`src/rtl/pipelined_decoder_if.sv`:
```
// Fetch/execute handshake bundle for pipelined_decoder. The decoder uses the slave modport and the
// fetch/execute environment uses the master modport.
interface pipelined_decoder_if #(
  parameter int unsigned INSTR_W = 64,
  parameter int unsigned RA_W    = 5,
  parameter int unsigned IMM_W   = 32
);
  logic               in_valid;
  logic               in_ready;
  logic [INSTR_W-1:0] instr;
  logic [3:0]         flags;
  logic               flags_wb;
  logic               out_valid;
  logic               out_ready;
  logic [7:0]         op;
  logic [RA_W-1:0]    addr_a;
  logic [RA_W-1:0]    addr_b;
  logic [RA_W-1:0]    write_addr;
  logic [IMM_W-1:0]   immediate;
  logic               regwrite;
  logic               use_imm;
  logic               memwrite;
  logic               memtoreg;
  logic               branch;
  logic               setflags;
  logic               flag_stall;

  modport master (
    output in_valid, instr, flags, flags_wb, out_ready,
    input  in_ready, out_valid, op, addr_a, addr_b, write_addr, immediate,
    input  regwrite, use_imm, memwrite, memtoreg, branch, setflags, flag_stall
  );

  modport slave (
    input  in_valid, instr, flags, flags_wb, out_ready,
    output in_ready, out_valid, op, addr_a, addr_b, write_addr, immediate,
    output regwrite, use_imm, memwrite, memtoreg, branch, setflags, flag_stall
  );
endinterface

```
`src/rtl/pipelined_decoder.sv`:
```
// Single-stage instruction decoder with flag-hazard interlock on conditional branches.
// Define DECODER_SKID_EN to add a one-entry skid buffer so in_ready no longer depends on out_ready.
module pipelined_decoder #(
  parameter int unsigned INSTR_W      = 64,
  parameter int unsigned RA_W         = 5,
  parameter int unsigned IMM_W        = 32,
  parameter int unsigned MAX_INFLIGHT = 3
) (
  input logic               clk,
  input logic               rst,
  pipelined_decoder_if.slave bus
);
  localparam int unsigned PW = $clog2(MAX_INFLIGHT + 1);

  localparam logic [7:0] OpAdd  = 8'h01;
  localparam logic [7:0] OpAddi = 8'h02;
  localparam logic [7:0] OpSub  = 8'h03;
  localparam logic [7:0] OpSubi = 8'h04;
  localparam logic [7:0] OpCmp  = 8'h05;
  localparam logic [7:0] OpCmpi = 8'h06;
  localparam logic [7:0] OpLdr  = 8'h07;
  localparam logic [7:0] OpStr  = 8'h08;
  localparam logic [7:0] OpB    = 8'h10;
  localparam logic [7:0] OpBr   = 8'h11;
  // Conditional branches: immediate forms 0x20..0x25, register forms 0x28..0x2D.
  // Low three bits select EQ, NE, GT, GE, LT, LE in both ranges.
  localparam logic [7:0] OpBeq  = 8'h20;
  localparam logic [7:0] OpBle  = 8'h25;
  localparam logic [7:0] OpBreq = 8'h28;
  localparam logic [7:0] OpBrle = 8'h2D;

  typedef struct packed {
    logic [7:0]       op;
    logic [RA_W-1:0]  write_addr;
    logic [RA_W-1:0]  addr_a;
    logic [RA_W-1:0]  addr_b;
    logic [IMM_W-1:0] immediate;
    logic             regwrite;
    logic             use_imm;
    logic             memwrite;
    logic             memtoreg;
    logic             branch;
    logic             setflags;
  } bundle_t;

  bundle_t        dec;
  bundle_t        out_d, out_q;
  logic           out_valid_d, out_valid_q;
  logic [PW-1:0]  pend_d, pend_q;
  logic           is_cond, cond_true;
  logic           flag_n, flag_z;
  logic           pend_nz, pend_full;
  logic           cond_hold, sf_hold, space_ok;
  logic           in_ready_w, accept, pop;
  logic           unused_bits;

`ifdef DECODER_SKID_EN
  bundle_t        skid_d, skid_q;
  logic           skid_valid_d, skid_valid_q;
`endif

  assign flag_n      = bus.flags[0];
  assign flag_z      = bus.flags[1];
  assign unused_bits = ^{bus.flags[3:2], bus.instr};

  always_comb begin
    dec            = '0;
    dec.op         = bus.instr[7:0];
    dec.write_addr = bus.instr[8 +: RA_W];
    dec.addr_a     = bus.instr[8 + RA_W +: RA_W];
    dec.addr_b     = bus.instr[8 + 2 * RA_W +: RA_W];
    dec.immediate  = bus.instr[INSTR_W - IMM_W +: IMM_W];
    is_cond        = (dec.op >= OpBeq && dec.op <= OpBle) || (dec.op >= OpBreq && dec.op <= OpBrle);
    cond_true      = 1'b0;
    case (dec.op[2:0])
      3'd0:    cond_true = flag_z;
      3'd1:    cond_true = ~flag_z;
      3'd2:    cond_true = ~flag_n & ~flag_z;
      3'd3:    cond_true = ~flag_n | flag_z;
      3'd4:    cond_true = flag_n & ~flag_z;
      default: cond_true = flag_n | flag_z;
    endcase
    case (dec.op)
      OpAdd, OpSub: begin
        dec.regwrite = 1'b1;
        dec.setflags = 1'b1;
      end
      OpAddi, OpSubi: begin
        dec.regwrite = 1'b1;
        dec.use_imm  = 1'b1;
        dec.setflags = 1'b1;
      end
      OpCmp:  dec.setflags = 1'b1;
      OpCmpi: begin
        dec.setflags = 1'b1;
        dec.use_imm  = 1'b1;
      end
      OpLdr: begin
        dec.regwrite = 1'b1;
        dec.memtoreg = 1'b1;
      end
      OpStr: dec.memwrite = 1'b1;
      OpB: begin
        dec.branch  = 1'b1;
        dec.use_imm = 1'b1;
      end
      OpBr:  dec.branch = 1'b1;
      default: begin
        if (is_cond) begin
          dec.branch  = cond_true;
          dec.use_imm = (dec.op <= OpBle);
        end
      end
    endcase
  end

  assign pend_nz   = (pend_q != '0);
  assign pend_full = (pend_q == PW'(MAX_INFLIGHT));
  // A branch must not resolve on flags that an older, unretired instruction will still change.
  assign cond_hold = is_cond & (pend_nz | (out_valid_q & out_q.setflags));
  assign sf_hold   = dec.setflags & pend_full & ~bus.flags_wb;

`ifdef DECODER_SKID_EN
  assign space_ok = ~skid_valid_q;
`else
  assign space_ok = ~out_valid_q | bus.out_ready;
`endif

  assign in_ready_w     = ~rst & space_ok & ~cond_hold & ~sf_hold;
  assign accept         = bus.in_valid & in_ready_w;
  assign pop            = out_valid_q & bus.out_ready;
  assign bus.in_ready   = in_ready_w;
  assign bus.flag_stall = ~rst & bus.in_valid & cond_hold;

  always_comb begin
    out_d       = out_q;
    out_valid_d = out_valid_q;
    pend_d      = pend_q;
`ifdef DECODER_SKID_EN
    skid_d       = skid_q;
    skid_valid_d = skid_valid_q;
    if (skid_valid_q) begin
      if (pop) begin
        out_d        = skid_q;
        skid_valid_d = 1'b0;
      end
    end else if (accept) begin
      if (~out_valid_q | pop) begin
        out_d       = dec;
        out_valid_d = 1'b1;
      end else begin
        skid_d       = dec;
        skid_valid_d = 1'b1;
      end
    end else if (pop) begin
      out_valid_d = 1'b0;
    end
`else
    if (accept) begin
      out_d       = dec;
      out_valid_d = 1'b1;
    end else if (pop) begin
      out_valid_d = 1'b0;
    end
`endif
    if ((accept & dec.setflags) && !(bus.flags_wb & pend_nz)) begin
      pend_d = pend_q + PW'(1);
    end else if (!(accept & dec.setflags) && (bus.flags_wb & pend_nz)) begin
      pend_d = pend_q - PW'(1);
    end
  end

  always_ff @(posedge clk) begin
    if (rst) begin
      out_q       <= '0;
      out_valid_q <= 1'b0;
      pend_q      <= '0;
`ifdef DECODER_SKID_EN
      skid_q       <= '0;
      skid_valid_q <= 1'b0;
`endif
    end else begin
      out_q       <= out_d;
      out_valid_q <= out_valid_d;
      pend_q      <= pend_d;
`ifdef DECODER_SKID_EN
      skid_q       <= skid_d;
      skid_valid_q <= skid_valid_d;
`endif
    end
  end

  assign bus.out_valid  = out_valid_q;
  assign bus.op         = out_q.op;
  assign bus.write_addr = out_q.write_addr;
  assign bus.addr_a     = out_q.addr_a;
  assign bus.addr_b     = out_q.addr_b;
  assign bus.immediate  = out_q.immediate;
  assign bus.regwrite   = out_q.regwrite;
  assign bus.use_imm    = out_q.use_imm;
  assign bus.memwrite   = out_q.memwrite;
  assign bus.memtoreg   = out_q.memtoreg;
  assign bus.branch     = out_q.branch;
  assign bus.setflags   = out_q.setflags;
endmodule

```
`src/flat_wrapper.sv`:
```
// flat-port wrapper written by rule: the top's interface ports become plain ports
module pipelined_decoder_flat 
#(
  parameter int unsigned INSTR_W      = 64,
  parameter int unsigned RA_W         = 5,
  parameter int unsigned IMM_W        = 32,
  parameter int unsigned MAX_INFLIGHT = 3
)
  (clk, rst, bus_in_valid, bus_instr, bus_flags, bus_flags_wb, bus_out_ready, bus_in_ready, bus_out_valid, bus_op, bus_addr_a, bus_addr_b, bus_write_addr, bus_immediate, bus_regwrite, bus_use_imm, bus_memwrite, bus_memtoreg, bus_branch, bus_setflags, bus_flag_stall);
  pipelined_decoder_if #(.INSTR_W(INSTR_W), .RA_W(RA_W), .IMM_W(IMM_W)) bus_i ();
  input logic clk;
  input logic rst;
  input wire logic [$bits(bus_i.in_valid)-1:0] bus_in_valid;
  input wire logic [$bits(bus_i.instr)-1:0] bus_instr;
  input wire logic [$bits(bus_i.flags)-1:0] bus_flags;
  input wire logic [$bits(bus_i.flags_wb)-1:0] bus_flags_wb;
  input wire logic [$bits(bus_i.out_ready)-1:0] bus_out_ready;
  output wire logic [$bits(bus_i.in_ready)-1:0] bus_in_ready;
  output wire logic [$bits(bus_i.out_valid)-1:0] bus_out_valid;
  output wire logic [$bits(bus_i.op)-1:0] bus_op;
  output wire logic [$bits(bus_i.addr_a)-1:0] bus_addr_a;
  output wire logic [$bits(bus_i.addr_b)-1:0] bus_addr_b;
  output wire logic [$bits(bus_i.write_addr)-1:0] bus_write_addr;
  output wire logic [$bits(bus_i.immediate)-1:0] bus_immediate;
  output wire logic [$bits(bus_i.regwrite)-1:0] bus_regwrite;
  output wire logic [$bits(bus_i.use_imm)-1:0] bus_use_imm;
  output wire logic [$bits(bus_i.memwrite)-1:0] bus_memwrite;
  output wire logic [$bits(bus_i.memtoreg)-1:0] bus_memtoreg;
  output wire logic [$bits(bus_i.branch)-1:0] bus_branch;
  output wire logic [$bits(bus_i.setflags)-1:0] bus_setflags;
  output wire logic [$bits(bus_i.flag_stall)-1:0] bus_flag_stall;
  assign bus_i.in_valid = bus_in_valid;
  assign bus_i.instr = bus_instr;
  assign bus_i.flags = bus_flags;
  assign bus_i.flags_wb = bus_flags_wb;
  assign bus_i.out_ready = bus_out_ready;
  assign bus_in_ready = bus_i.in_ready;
  assign bus_out_valid = bus_i.out_valid;
  assign bus_op = bus_i.op;
  assign bus_addr_a = bus_i.addr_a;
  assign bus_addr_b = bus_i.addr_b;
  assign bus_write_addr = bus_i.write_addr;
  assign bus_immediate = bus_i.immediate;
  assign bus_regwrite = bus_i.regwrite;
  assign bus_use_imm = bus_i.use_imm;
  assign bus_memwrite = bus_i.memwrite;
  assign bus_memtoreg = bus_i.memtoreg;
  assign bus_branch = bus_i.branch;
  assign bus_setflags = bus_i.setflags;
  assign bus_flag_stall = bus_i.flag_stall;
  pipelined_decoder #(.INSTR_W(INSTR_W), .RA_W(RA_W), .IMM_W(IMM_W), .MAX_INFLIGHT(MAX_INFLIGHT)) u_core (.clk(clk), .rst(rst), .bus(bus_i));
endmodule
```
`config.mk`:
```
export PLATFORM = asap7
export DESIGN_NAME = pipelined_decoder_flat
export DESIGN_NICKNAME = d
export VERILOG_FILES = /design/src/rtl/pipelined_decoder_if.sv /design/src/rtl/pipelined_decoder.sv /design/src/flat_wrapper.sv
export SDC_FILE = /design/constraint.sdc
export NUM_CORES = 1
export LEC_CHECK = 0
export BUFFER_PORTS_ARGS = -buffer_cell BUFx2_ASAP7_75t_R
export CAP_MARGIN = 20
export CORE_AREA = 1.5 1.5 11.1 11.3
export CORNER = WC
export DETAILED_ROUTE_END_ITERATION = 6
export DIE_AREA = 0 0 12.6 12.8
export PLACE_DENSITY = 0.84
export REMOVE_ABC_BUFFERS = 1
export SLEW_MARGIN = 25
export SYNTH_ARGS = -nofsm -noshare
export SYNTH_HDL_FRONTEND = slang
export SYNTH_SLANG_ARGS = --single-unit
```
`constraint.sdc`:
```
# times in ps, capacitances in fF
create_clock -name clk -period 1290 [get_ports clk]
set_clock_uncertainty 20 [all_clocks]
set_input_delay 129 -clock clk [delete_from_list [all_inputs] [get_ports clk]]
set_output_delay 129 -clock clk [all_outputs]
set_load 2 [all_outputs]
```
==> results of run 1 <==
## through the flow
stage	setup slack (ps)	instance area, um^2
after CTS	666	53.2
after global routing	657	53.6
after detailed placement	577	51.1
after global placement	581	50.7
final	670	53.6
after floorplan	715	39.5
## registers in the layout, summed over array words and instances, names as in the netlist, 2 cells and up
name	cells
u_core.bus.op	8
u_core.bus.addr_b	5
u_core.bus.write_addr	5
u_core.pend_q	2
u_core.bus.immediate	32
u_core.bus.addr_a	5
## path summary, 6_finish.rpt
path | startpoint | to | slack [ps] | depth (start not counted)
worst max-delay path | bus_instr[6] | u_core.bus.immediate[20]$_SDFFE_PP0P_ | 670 | 9
worst min-delay path | rst | u_core.bus.use_imm$_SDFFE_PP0P_ | 35 | 2
worst max register to register | u_core.pend_q[0]$_SDFFE_PP0P_ | u_core.bus.immediate[20]$_SDFFE_PP0P_ | 675 | 8
worst min register to register | u_core.bus.use_imm$_SDFFE_PP0P_ | u_core.bus.use_imm$_SDFFE_PP0P_ | 68 | 1
## layout make-up
cell class / instances / share of cell area
Sequential cell: 64 / 0.348
Clock inverter: 2 / 0.00272
Clock buffer: 14 / 0.0359
Tap cell: 70 / 0.0381
Inverter: 75 / 0.0617
Timing Repair Buffer: 130 / 0.187
Multi-Input combinational cell: 169 / 0.327
## routing by layer
layer / up-vias / GRT usage / routed length [um]
M1: 1308 / - / -
M3: 190 / 0.132 / 416
M4: 72 / 0.0387 / 101
M5: 0 / 0.0308 / 65
M6: 0 / 0 / 0
M7: - / 0 / 0
M2: 1650 / 0.141 / 346
## cells in the final DEF, fill, tap and decap left out, drive strengths merged, types with 3 or more instances in the layout
cell and n:
NAND2 8, XNOR2 3, OR3 4, INV 77, AO21 3, OA211 59
DFFHQN 64, OR2 51, BUF 144, NOR2 6, OA21 5, OR4 7
AND2 5, AND3 8
## worst reg2reg max path: cells and delay by family (launching register included)
| family | cells | stage delay [ps] |
|---|---|---|
| simple gates | 3 | 195 |
| flops | 1 | 101 |
| compound gates | 2 | 120 |
| buf+inv | 3 | 176 |
## power by group through the flow
stage | clock, mW | sequential, mW | combinational (mW)
finish | 0.0393 | 0.0506 | 0.0222
global route | 0.0415 | 0.0508 | 0.0234
floorplan | 0 | 0.0525 | 0.0141
global placement | 0 | 0.0525 | 0.0215
CTS | 0.0398 | 0.0507 | 0.0222
detailed placement | 0 | 0.0526 | 0.0221
## kinds of logic (layout without fill, tap and decap cells)
logic type             Yosys count  count (layout)  synth area share
buffers and inverters          156             221             0.279
XOR/XNOR                         3               3           0.00958
AND/OR/NAND/NOR                 94              94             0.171
AO/OA/AOI/OAI                   72              72             0.168
flip-flops                      64              64             0.372
==> metrics.sh, run 1 <==
SEQ_AREA_FRAC_SYNTH=0.372
FF_LATCH_AREA_UM2=18.7
CLOCK_NETWORK_FRACTION_OF_TOTAL_POWER=0.350
DRV_CAP=0
SYNTH.TOP_CELL.AREA_SHARE=0.372
VIAS_PER_CELL=6.15
SYNTH_ASYNC_SR_FLOP_SHARE=0
SYN_AREA_PER_CELL_UM2=0.129
TRITONCTS='built'
CLKLATENCYLATEPIN_PS=92
ROUTED_WIRE_LENGTH_PER_INSTANCE_UM=1.78
REPORT.FINAL.SETUP_VIOL=0
LARGEST_INCREMENTAL_DELAY_ON_THE_CRITICAL_PATH_PS=107
WORST_SETUP_HOLD_PATH_CLK_SLEW_PS=52
DETAILEDROUTE.FIRSTITERATIONVIOLATIONS=91
POWER.SWITCHING_FRACTION=0.244
DIEHEIGHT_UM=12.8
DP_HPWL_UM=708
FINAL_NET_COUNT=522
POSTROUTEANTENNANETS=0
FINAL_CORE_UTIL=0.594
POSTSYNTHCELLCOUNT=389
FILLCELL_TOTAL=505
MAX_SLEW.WORST_PIN.SLEW_PS=201
YOSYS_WARNINGS=1
REMAINING_DRC_ERRORS=0
CTS.SINK_COUNT=64
WORST_IR_DROP_VDD_mV=0.979
FIRST_PASS_GRT_WIRE_LENGTH_UM=1490
POST_SYNTH_INSTANCE_AREA_UM2=50.2
COMB_POWER_SHARE=0.198
TIMING.HOLD.WS_PS=35.2
VIAS=3220
CTS_ROOT_BUFFER='BUFx2'
WORSTPATHARRIVAL_PS=687
GRT_SETUP_UNREPAIRED='no'
P_INT_mW=0.0841
FMAX_MHz=1610
POST_CTS.RESIZED_INSTANCES=0
SETUP.WORST_PATH.END_CLASS='flop'
CP_TOP_DELAY_FAMILY='simple AND/OR/NAND/NOR gates'
CTS.PATH.MAX_BUFFERS=2
CP_NUM_BUF_INV=4
GRT_MAX_DEGREE=64
TIMING.SETUP.CRITICAL_PATH_CLASS='in -> reg'
CRITICAL_PATH_PEAK_FANOUT=30
RELSLEWSLACK=0.371
GRT_PASS1_VIAS=3188
CRITICAL_PATH.SLOWEST_CELL='OR5x1'
HTREEDEPTH=3
SYNTH_SEQ_CELLS=64
FIN_TOTAL_PWR_mW=0.112
COREAREA_UM2=90.3
POSTCTSHOLDBUFS=0
GRT.TOTAL_USAGE=0.0696
POST_SYNTH_MOST_FREQUENT_CELLS='INVx1, DFFHQNx1, OA211x2'
TOTAL_GRT_OVERFLOW=0
MULTI_INPUT_AREA_UM2=17.5
CELL_AREA_POWER_DENSITY_nW_PER_UM2=2090
WORST_EP_REQUIRED_TIME_PS=1357
TNS_PS=0
DESIGN.PORTCOUNT=137
WIRELENGTH_UM=931
AREA.GROWTH.SYNTH_TO_FINAL_PCT=6.80
SYNTH.AREA.TOP_CELLS='DFFHQNx1, BUFx6f, OA211x2, OR2x2, INVx1'
ROUTABILITYCONGESTION=0.535
ANTENNADIODECOUNT=0
CTS_BUFFERS=9
POST_LAYOUT_NONFILLER_INSTANCES=524
SHARE_SEQ_OF_TOTAL_POWER=0.452
CP-START-KIND='input pin'
POST-CTS-SETUP-BUFFER-COUNT=0
P_SW_mW=0.0273
WORSTHOLDPATHTYPE='in -> reg'
DIE-AREA_UM2=161
DETAILED_ROUTER_ITERATION_COUNT_BEFORE_ANTENNA_REPAIR=3
INITIAL_UTILIZATION=0.556
SYNTH.DISTINCT_CELLS=27
FINAL_HOLD_VIOL_COUNT=0
FINALCRITPERIODSHARE=0.481
OUTCOME='finished, final reports clean'
PATH_CELLS='BUFx2 > OR5x1 > OR4x1 > AND4x2 > BUFx2 > BUFx10 > BUFx10 > OR2x2 > OA211x2'
PLACEMENTROWS=35
FINAL-MAX-SLEW-VIOLATION-COUNT=0
MOST_FREQUENTLY_USED_FLOP_MASTER_AFTER_SYNTHESIS='DFFHQNx1'
NUMPLACEDINSTANCES=506
DIE_WIDTH_UM=12.6
LEAKAGE_nW=690
LAYOUT_MIN_CYCLE_TIME_PS=620
SYNTH_TOP_AREA_CELL='DFFHQNx1'
PORT_BUFFERS=125
FINAL_LAYOUT_SIZE_SUFFIX_GT1_FRAC=0.601
SYNTH.MOST_COMMON_CELL='INVx1'
No activity file was read; power rests on OpenSTA's default activity.
==> run 2, diff against run 1 <==
--- a/config.mk
+++ b/config.mk
@@ -7,11 +7,11 @@
 export LEC_CHECK = 0
 export BUFFER_PORTS_ARGS = -buffer_cell BUFx2_ASAP7_75t_R
 export CAP_MARGIN = 20
-export CORE_AREA = 1.5 1.5 11.1 11.3
+export CORE_AREA = 1.5 1.5 12 12.2
 export CORNER = WC
 export DETAILED_ROUTE_END_ITERATION = 6
-export DIE_AREA = 0 0 12.6 12.8
-export PLACE_DENSITY = 0.84
+export DIE_AREA = 0 0 13.5 13.7
+export PLACE_DENSITY = 0.74
 export REMOVE_ABC_BUFFERS = 1
 export SLEW_MARGIN = 25
 export SYNTH_ARGS = -nofsm -noshare
==> constraint.sdc (replaced) <==
# times in ps, capacitances in fF
create_clock -name clk -period 550 [get_ports clk]
set_clock_uncertainty 20 [all_clocks]
set_input_delay 55 -clock clk [delete_from_list [all_inputs] [get_ports clk]]
set_output_delay 55 -clock clk [all_outputs]
set_load 2 [all_outputs]
==> metrics.sh, run 2 (synthesized netlist as in run 1, its figures left out) <==
SHARE_SEQ_OF_TOTAL_POWER=0.457
CRITICAL_PATH_PEAK_FANOUT=4
COMMONEST_NON_FILL_NON_TAP_CELLS_IN_THE_LAYOUT='BUFx2, INVx1, DFFHQNx1, OA211x2, OR2x2'
CTS.SINK_COUNT=64
DESIGN.PORTCOUNT=137
TIMING.SETUP.CRITICAL_PATH_CLASS='reg -> out'
TOTAL_GRT_OVERFLOW=0
COMB_POWER_SHARE=0.232
HTREEDEPTH=3
WORSTHOLDPATHTYPE='in -> reg'
SETUP.WORST_PATH.END_CLASS='output port'
DIEHEIGHT_UM=13.7
CRITICAL_PATH.SLOWEST_CELL='DFFHQNx1'
CTS_ROOT_BUFFER='BUFx2'
LARGEST_INCREMENTAL_DELAY_ON_THE_CRITICAL_PATH_PS=104
GLOBALROUTE.BUSIESTLAYER='M2'
REMAINING_DRC_ERRORS=0
ANTENNADIODECOUNT=0
WIRELENGTH_UM=1070
LARGEST_REGISTER_FF_COUNT=32
M4ROUTEDLENGTH_UM=96
M4_USAGE=0.0263
CP-START-KIND='flop'
FILLCELL_TOTAL=546
FINAL_COMMON_CELL='BUFx2'
FINAL_LAYOUT_SIZE_SUFFIX_GT1_FRAC=0.673
CLKLATENCYLATEPIN_PS=96
PORT_BUFFERS=125
DRT-M2-WL_UM=400
FINALCRITPERIODSHARE=0.922
COREAREA_UM2=110
ROUTE.M3.WL_UM=499
WORST_EP_REQUIRED_TIME_PS=475
FINAL_NET_COUNT=621
MAX_SLEW.WORST_PIN.SLEW_PS=136
CP_NUM_BUF_INV=2
VIAS=3693
WORST_SETUP_HOLD_PATH_CLK_SLEW_PS=55
P_SW_mW=0.0671
AREA.GROWTH.SYNTH_TO_FINAL_PCT=20.1
POWER.SWITCHING_FRACTION=0.259
CP_TOP_DELAY_FAMILY='simple AND/OR/NAND/NOR gates'
WORST_IR_DROP_VDD_mV=2.30
DETAILED_ROUTER_ITERATION_COUNT_BEFORE_ANTENNA_REPAIR=4
CTS_BUFFERS=9
DIE_WIDTH_UM=13.5
P_INT_mW=0.192
INITIAL_UTILIZATION=0.455
CELL_AREA_POWER_DENSITY_nW_PER_UM2=4300
ROUTABILITYCONGESTION=0.519
TNS_PS=0
PATH_CELLS='OA211x2 > OR4x1 > INVx1 > AND3x1 > BUFx2'
TIMING.HOLD.WS_PS=6.67
FIRST_PASS_GRT_WIRE_LENGTH_UM=1610
GRT_MAX_DEGREE=39
DRV_CAP=0
CLOCK_NETWORK_FRACTION_OF_TOTAL_POWER=0.311
REPORT.FINAL.SETUP_VIOL=0
PLACEMENTROWS=39
GRT.TOTAL_USAGE=0.0664
FINAL_HOLD_VIOL_COUNT=0
FINAL-MAX-SLEW-VIOLATION-COUNT=0
GRT_UTIL_M3=0.122
GLOBAL_ROUTE.USAGE.M2=0.142
POSTROUTEANTENNANETS=0
VIAS_PER_CELL=5.85
OUTCOME='finished, final reports clean'
RELSLEWSLACK=0.576
DIE-AREA_UM2=185
WORSTPATHARRIVAL_PS=432
ROUTED_WIRE_LENGTH_PER_INSTANCE_UM=1.69
LEAKAGE_nW=763
FMAX_MHz=1970
GRT_PASS1_VIAS=3404
TRITONCTS='built'
DP_HPWL_UM=721
POST_CTS.RESIZED_INSTANCES=0
LAYOUT_MIN_CYCLE_TIME_PS=507
CTS.PATH.MAX_BUFFERS=2
DETAILEDROUTE.FIRSTITERATIONVIOLATIONS=75
GRT_SETUP_UNREPAIRED='no'
-- run 2: layer usage --
layer  up-vias  part of all wire
M1        1506                 -
M2        1875              0.37
M3         235              0.47
M4          77             0.090
M5           0             0.066
M6           0                 0
M7           -                 0
-- run 2: worst paths after layout --
| check | from | end | slack [ps] | cells after the start |
|---|---|---|---|---|
| hold / removal | rst | u_core.bus.use_imm$_SDFFE_PP0P_ | 7 | 4 |
| setup reg to reg | u_core.pend_q[1]$_SDFFE_PP0P_ | u_core.bus.immediate[18]$_SDFFE_PP0P_ | 56 | 6 |
| setup / recovery | u_core.pend_q[1]$_SDFFE_PP0P_ | bus_flag_stall | 43 | 5 |
| hold reg to reg | u_core.bus.use_imm$_SDFFE_PP0P_ | u_core.bus.use_imm$_SDFFE_PP0P_ | 68 | 1 |
-- run 2: power by group through the flow --
stage / clock [mW] / sequential [mW] / combinational (mW)
2_1_floorplan: 0 / 0.123 / 0.0327
3_3_place_gp: 0 / 0.123 / 0.0503
3_5_place_dp: 0 / 0.123 / 0.0508
4_1_cts: 0.0822 / 0.119 / 0.0561
5_1_grt: 0.0856 / 0.119 / 0.0633
6_report: 0.0807 / 0.119 / 0.0601
-- run 2: per-stage QoR --
stage          total power [mW]  std cells  cell area [um^2]  setup WS (ps)  utilization
2_1_floorplan             0.156        308              39.5           37.2            -
3_3_place_gp              0.173        517              51.4           72.4        0.466
3_5_place_dp              0.174        517              51.4           71.5        0.466
4_1_cts                   0.257        586              57.0           40.6        0.517
5_1_grt                   0.268        631              60.3           23.0        0.547
6_report                  0.259        631              60.3           42.8        0.547
-- run 2: worst min-delay path: cells and delay by family --
family	cells	cell delay (ps)
buf+inv	3	79
compound gates	1	14
-- run 2: cell type report --
class	count	area (um^2)	share of cell area
Multi-Input combinational cell	169	17.5	0.291
Sequential cell	64	18.7	0.309
Inverter	75	3.30	0.0546
Timing Repair Buffer	229	16.8	0.278
Tap cell	78	2.27	0.0377
Clock inverter	2	0.175	0.00290
Clock buffer	14	1.59	0.0264
-- run 2: timing repair --
item                       in CTS  in global routing
setup buffers                   0                  0
hold buffers                   53                 45
setup endpoints to repair       0                  0
hold endpoints to repair       52                 45
==> run 3, diff against run 2 <==
--- a/config.mk
+++ b/config.mk
@@ -5,13 +5,14 @@
 export SDC_FILE = /design/constraint.sdc
 export NUM_CORES = 1
 export LEC_CHECK = 0
-export BUFFER_PORTS_ARGS = -buffer_cell BUFx2_ASAP7_75t_R
+export ABC_AREA = 1
+export BUFFER_PORTS_ARGS = -buffer_cell BUFx4_ASAP7_75t_R
 export CAP_MARGIN = 20
-export CORE_AREA = 1.5 1.5 12 12.2
+export CORE_AREA = 1.5 1.5 11.1 11.3
 export CORNER = WC
 export DETAILED_ROUTE_END_ITERATION = 6
-export DIE_AREA = 0 0 13.5 13.7
-export PLACE_DENSITY = 0.74
+export DIE_AREA = 0 0 12.6 12.8
+export PLACE_DENSITY = 0.77
 export REMOVE_ABC_BUFFERS = 1
 export SLEW_MARGIN = 25
 export SYNTH_ARGS = -nofsm -noshare
==> constraint.sdc (replaced) <==
# times in ps, capacitances in fF
create_clock -name clk -period 530 [get_ports clk]
set_clock_uncertainty 20 [all_clocks]
set_input_delay 53 -clock clk [delete_from_list [all_inputs] [get_ports clk]]
set_output_delay 53 -clock clk [all_outputs]
set_load 2 [all_outputs]
==> metrics.sh, run 3 <==
DESIGN.PORTCOUNT=137
SYNTH.DISTINCT_CELLS=28
PLACEMENTROWS=35
CTS_ROOT_BUFFER='BUFx2'
CLKLATENCYLATEPIN_PS=91
POSTROUTEANTENNANETS=0
FIRST_PASS_GRT_WIRE_LENGTH_UM=1600
DP_HPWL_UM=772
DPL-INSTANCE-AREA_UM2=58.1
ANTENNADIODECOUNT=0
WORST_IR_DROP_VDD_mV=1.37
WORSTPATHARRIVAL_PS=425
CP-START-KIND='flop'
FINAL_NET_COUNT=605
DETAILEDROUTE.FIRSTITERATIONVIOLATIONS=87
SETUP.WORST_PATH.END_CLASS='output port'
TOTAL_GRT_OVERFLOW=0
POWER.SWITCHING_FRACTION=0.271
POSTLAYOUTCELLAREA_UM2=63.4
SYNTH_COMPOUND_GATE_AREA_SHARE=0.334
SYNTH_XOR_XNOR_AREA_SHARE=0
YOSYS_WARNINGS=1
FMAX_MHz=2010
GRT_MAX_DEGREE=36
LEAKAGE_nW=888
POST_SYNTH_INSTANCE_AREA_UM2=44.6
TRITONCTS='built'
COREAREA_UM2=90.3
GRT_SETUP_UNREPAIRED='no'
FINALCRITPERIODSHARE=0.940
POST_CTS.RESIZED_INSTANCES=0
FINAL-MAX-SLEW-VIOLATION-COUNT=0
VIAS_PER_CELL=5.95
SYNTH_TOP_AREA_CELL='DFFHQNx1'
SYNTH.AREA.TOP_CELLS='DFFHQNx1, OA21x2, INVx1, AOI21x1, BUFx2'
SYNTH.MOST_COMMON_CELL='OA21x2'
LARGEST_REGISTER_FF_COUNT=32
CTS_BUFFERS=9
P_SW_mW=0.0701
DIE-AREA_UM2=161
TOP_LAYER='M5'
REPORT.FINAL.SETUP_VIOL=0
TIMING.SETUP.CRITICAL_PATH_CLASS='reg -> out'
ROUTABILITYCONGESTION=0.531
AREA.GROWTH.SYNTH_TO_FINAL_PCT=42.2
GRT_PASS1_VIAS=3216
GRT.TOTAL_USAGE=0.0762
FILLCELL_TOTAL=454
FINAL_COMMON_CELL='BUFx4'
DIEHEIGHT_UM=12.8
HTREEDEPTH=3
WIRELENGTH_UM=1080
POST_SYNTH_MOST_FREQUENT_CELLS='OA21x2, INVx1, DFFHQNx1'
PORT_BUFFERS=125
INITIAL_UTILIZATION=0.494
RELSLEWSLACK=0.526
FINAL_LAYOUT_SIZE_SUFFIX_GT1_FRAC=0.619
FINAL_HOLD_VIOL_COUNT=0
SYNTH_COMB_AREA_LEADER='compound AO/OA/AOI/OAI gates'
FF_LATCH_AREA_UM2=18.7
POST-CTS-SETUP-BUFFER-COUNT=0
CLOCK_NETWORK_FRACTION_OF_TOTAL_POWER=0.261
SYNTH_SIMPLE_GATE_AREA_SHARE=0.114
SYNTH.TOP_CELL.AREA_SHARE=0.418
DETAILED_ROUTER_ITERATION_COUNT_BEFORE_ANTENNA_REPAIR=3
OUTCOME='finished, final reports clean'
SYNTH_SEQ_CELLS=64
CRITICAL_PATH_PEAK_FANOUT=3
SEQ_AREA_FRAC_SYNTH=0.418
CELL_AREA_POWER_DENSITY_nW_PER_UM2=4080
P_INT_mW=0.188
WORSTHOLDPATHTYPE='in -> reg'
SYNTH_ASYNC_SR_FLOP_SHARE=0
DRT-M2-WL_UM=435
SHARE_SEQ_OF_TOTAL_POWER=0.475
WORST_SETUP_HOLD_PATH_CLK_SLEW_PS=51
SYNTH-ADDER-AREA-SHARE=0
MULTI_INPUT_AREA_UM2=20.0
TNS_PS=0
CTS.SINK_COUNT=64
DRV_CAP=0
SYN_AREA_PER_CELL_UM2=0.126
POSTSYNTHCELLCOUNT=354
REMAINING_DRC_ERRORS=0
ROUTE.M3.WL_UM=482
ROUTED_WIRE_LENGTH_PER_INSTANCE_UM=1.78
VIAS=3606
COMB_POWER_SHARE=0.264
MAX_SLEW.WORST_PIN.SLEW_PS=152
COMMONEST_NON_FILL_NON_TAP_CELLS_IN_THE_LAYOUT='BUFx4, OA21x2, INVx1, BUFx2, DFFHQNx1'
M4ROUTEDLENGTH_UM=103
WORST_EP_REQUIRED_TIME_PS=457
LAYOUT_MIN_CYCLE_TIME_PS=498
DIE_WIDTH_UM=12.6
CTS.PATH.MAX_BUFFERS=2
MOST_FREQUENTLY_USED_FLOP_MASTER_AFTER_SYNTHESIS='DFFHQNx1'
## run 3: path summary, 6_finish.rpt
path | to | start | cells after the start | slack [ps]
setup / recovery | bus_in_ready | u_core.pend_q[0]$_SDFFE_PP0P_ | 7 | 32
hold / removal | u_core.bus.op[0]$_SDFFE_PP0P_ | bus_instr[0] | 3 | 13
setup reg to reg | u_core.bus.addr_a[1]$_SDFFE_PP0P_ | u_core.pend_q[0]$_SDFFE_PP0P_ | 8 | 62
hold reg to reg | u_core.bus.memtoreg$_SDFFE_PP0P_ | u_core.bus.memtoreg$_SDFFE_PP0P_ | 1 | 70
## run 3: worst max-delay path: stages (launching register included)
cell and delay (ps):
DFFHQNx1 105, INVx1 37, NAND2x1 28, NOR2x1 28
INVx1 24, AOI21x1 41, NOR2x1 24, BUFx4 45
## run 3: per-layer routing
layer	up-vias	track usage
M1	1479	-
M3	197	0.133
M2	1860	0.181
M5	0	0.0323
M7	-	0
M6	0	0
M4	70	0.0293
## run 3: per-stage QoR
| step | hold slack [ps] | std cells | worst slack (ps) | utilization | total power [mW] |
|---|---|---|---|---|---|
| after detailed placement | 70.0 | 536 | 37.2 | 0.643 | 0.190 |
| after global placement | 66.3 | 536 | 39.3 | 0.643 | 0.190 |
| after global routing | 4.10 | 606 | 4.34 | 0.702 | 0.267 |
| after CTS | 0.0797 | 563 | 26.8 | 0.668 | 0.255 |
| after floorplan | 24.3 | 333 | 11.9 | - | 0.163 |
| final | 13.4 | 606 | 31.9 | 0.702 | 0.259 |
## run 3: power groups by stage
stage          Sequential [mW]  Clock (mW)  Combinational [mW]
2_1_floorplan            0.128           0              0.0356
3_3_place_gp             0.128           0              0.0623
3_5_place_dp             0.128           0              0.0626
4_1_cts                  0.123      0.0679              0.0642
5_1_grt                  0.123      0.0724              0.0715
6_report                 0.123      0.0675              0.0684
## run 3: kinds of logic after synthesis
| kind of cell | Yosys count |
|---|---|
| compound gates | 142 |
| flops | 64 |
| simple gates | 44 |
| buf+inv | 104 |
## run 3: area by class of cell
cell class,count,area share
well taps,70,0.0322
clock buffers,13,0.0184
flip-flops and latches,64,0.294
inverters,83,0.0581
clock inverters,2,0.00230
repair buffers,188,0.280
multi-input cells,186,0.315
## run 3: what timing repair did
action / 4_1_cts / 5_1_grt
endpoints found under the setup margin: 0 / 0
hold buffers: 12 / 43
endpoints found under the hold margin: 14 / 43
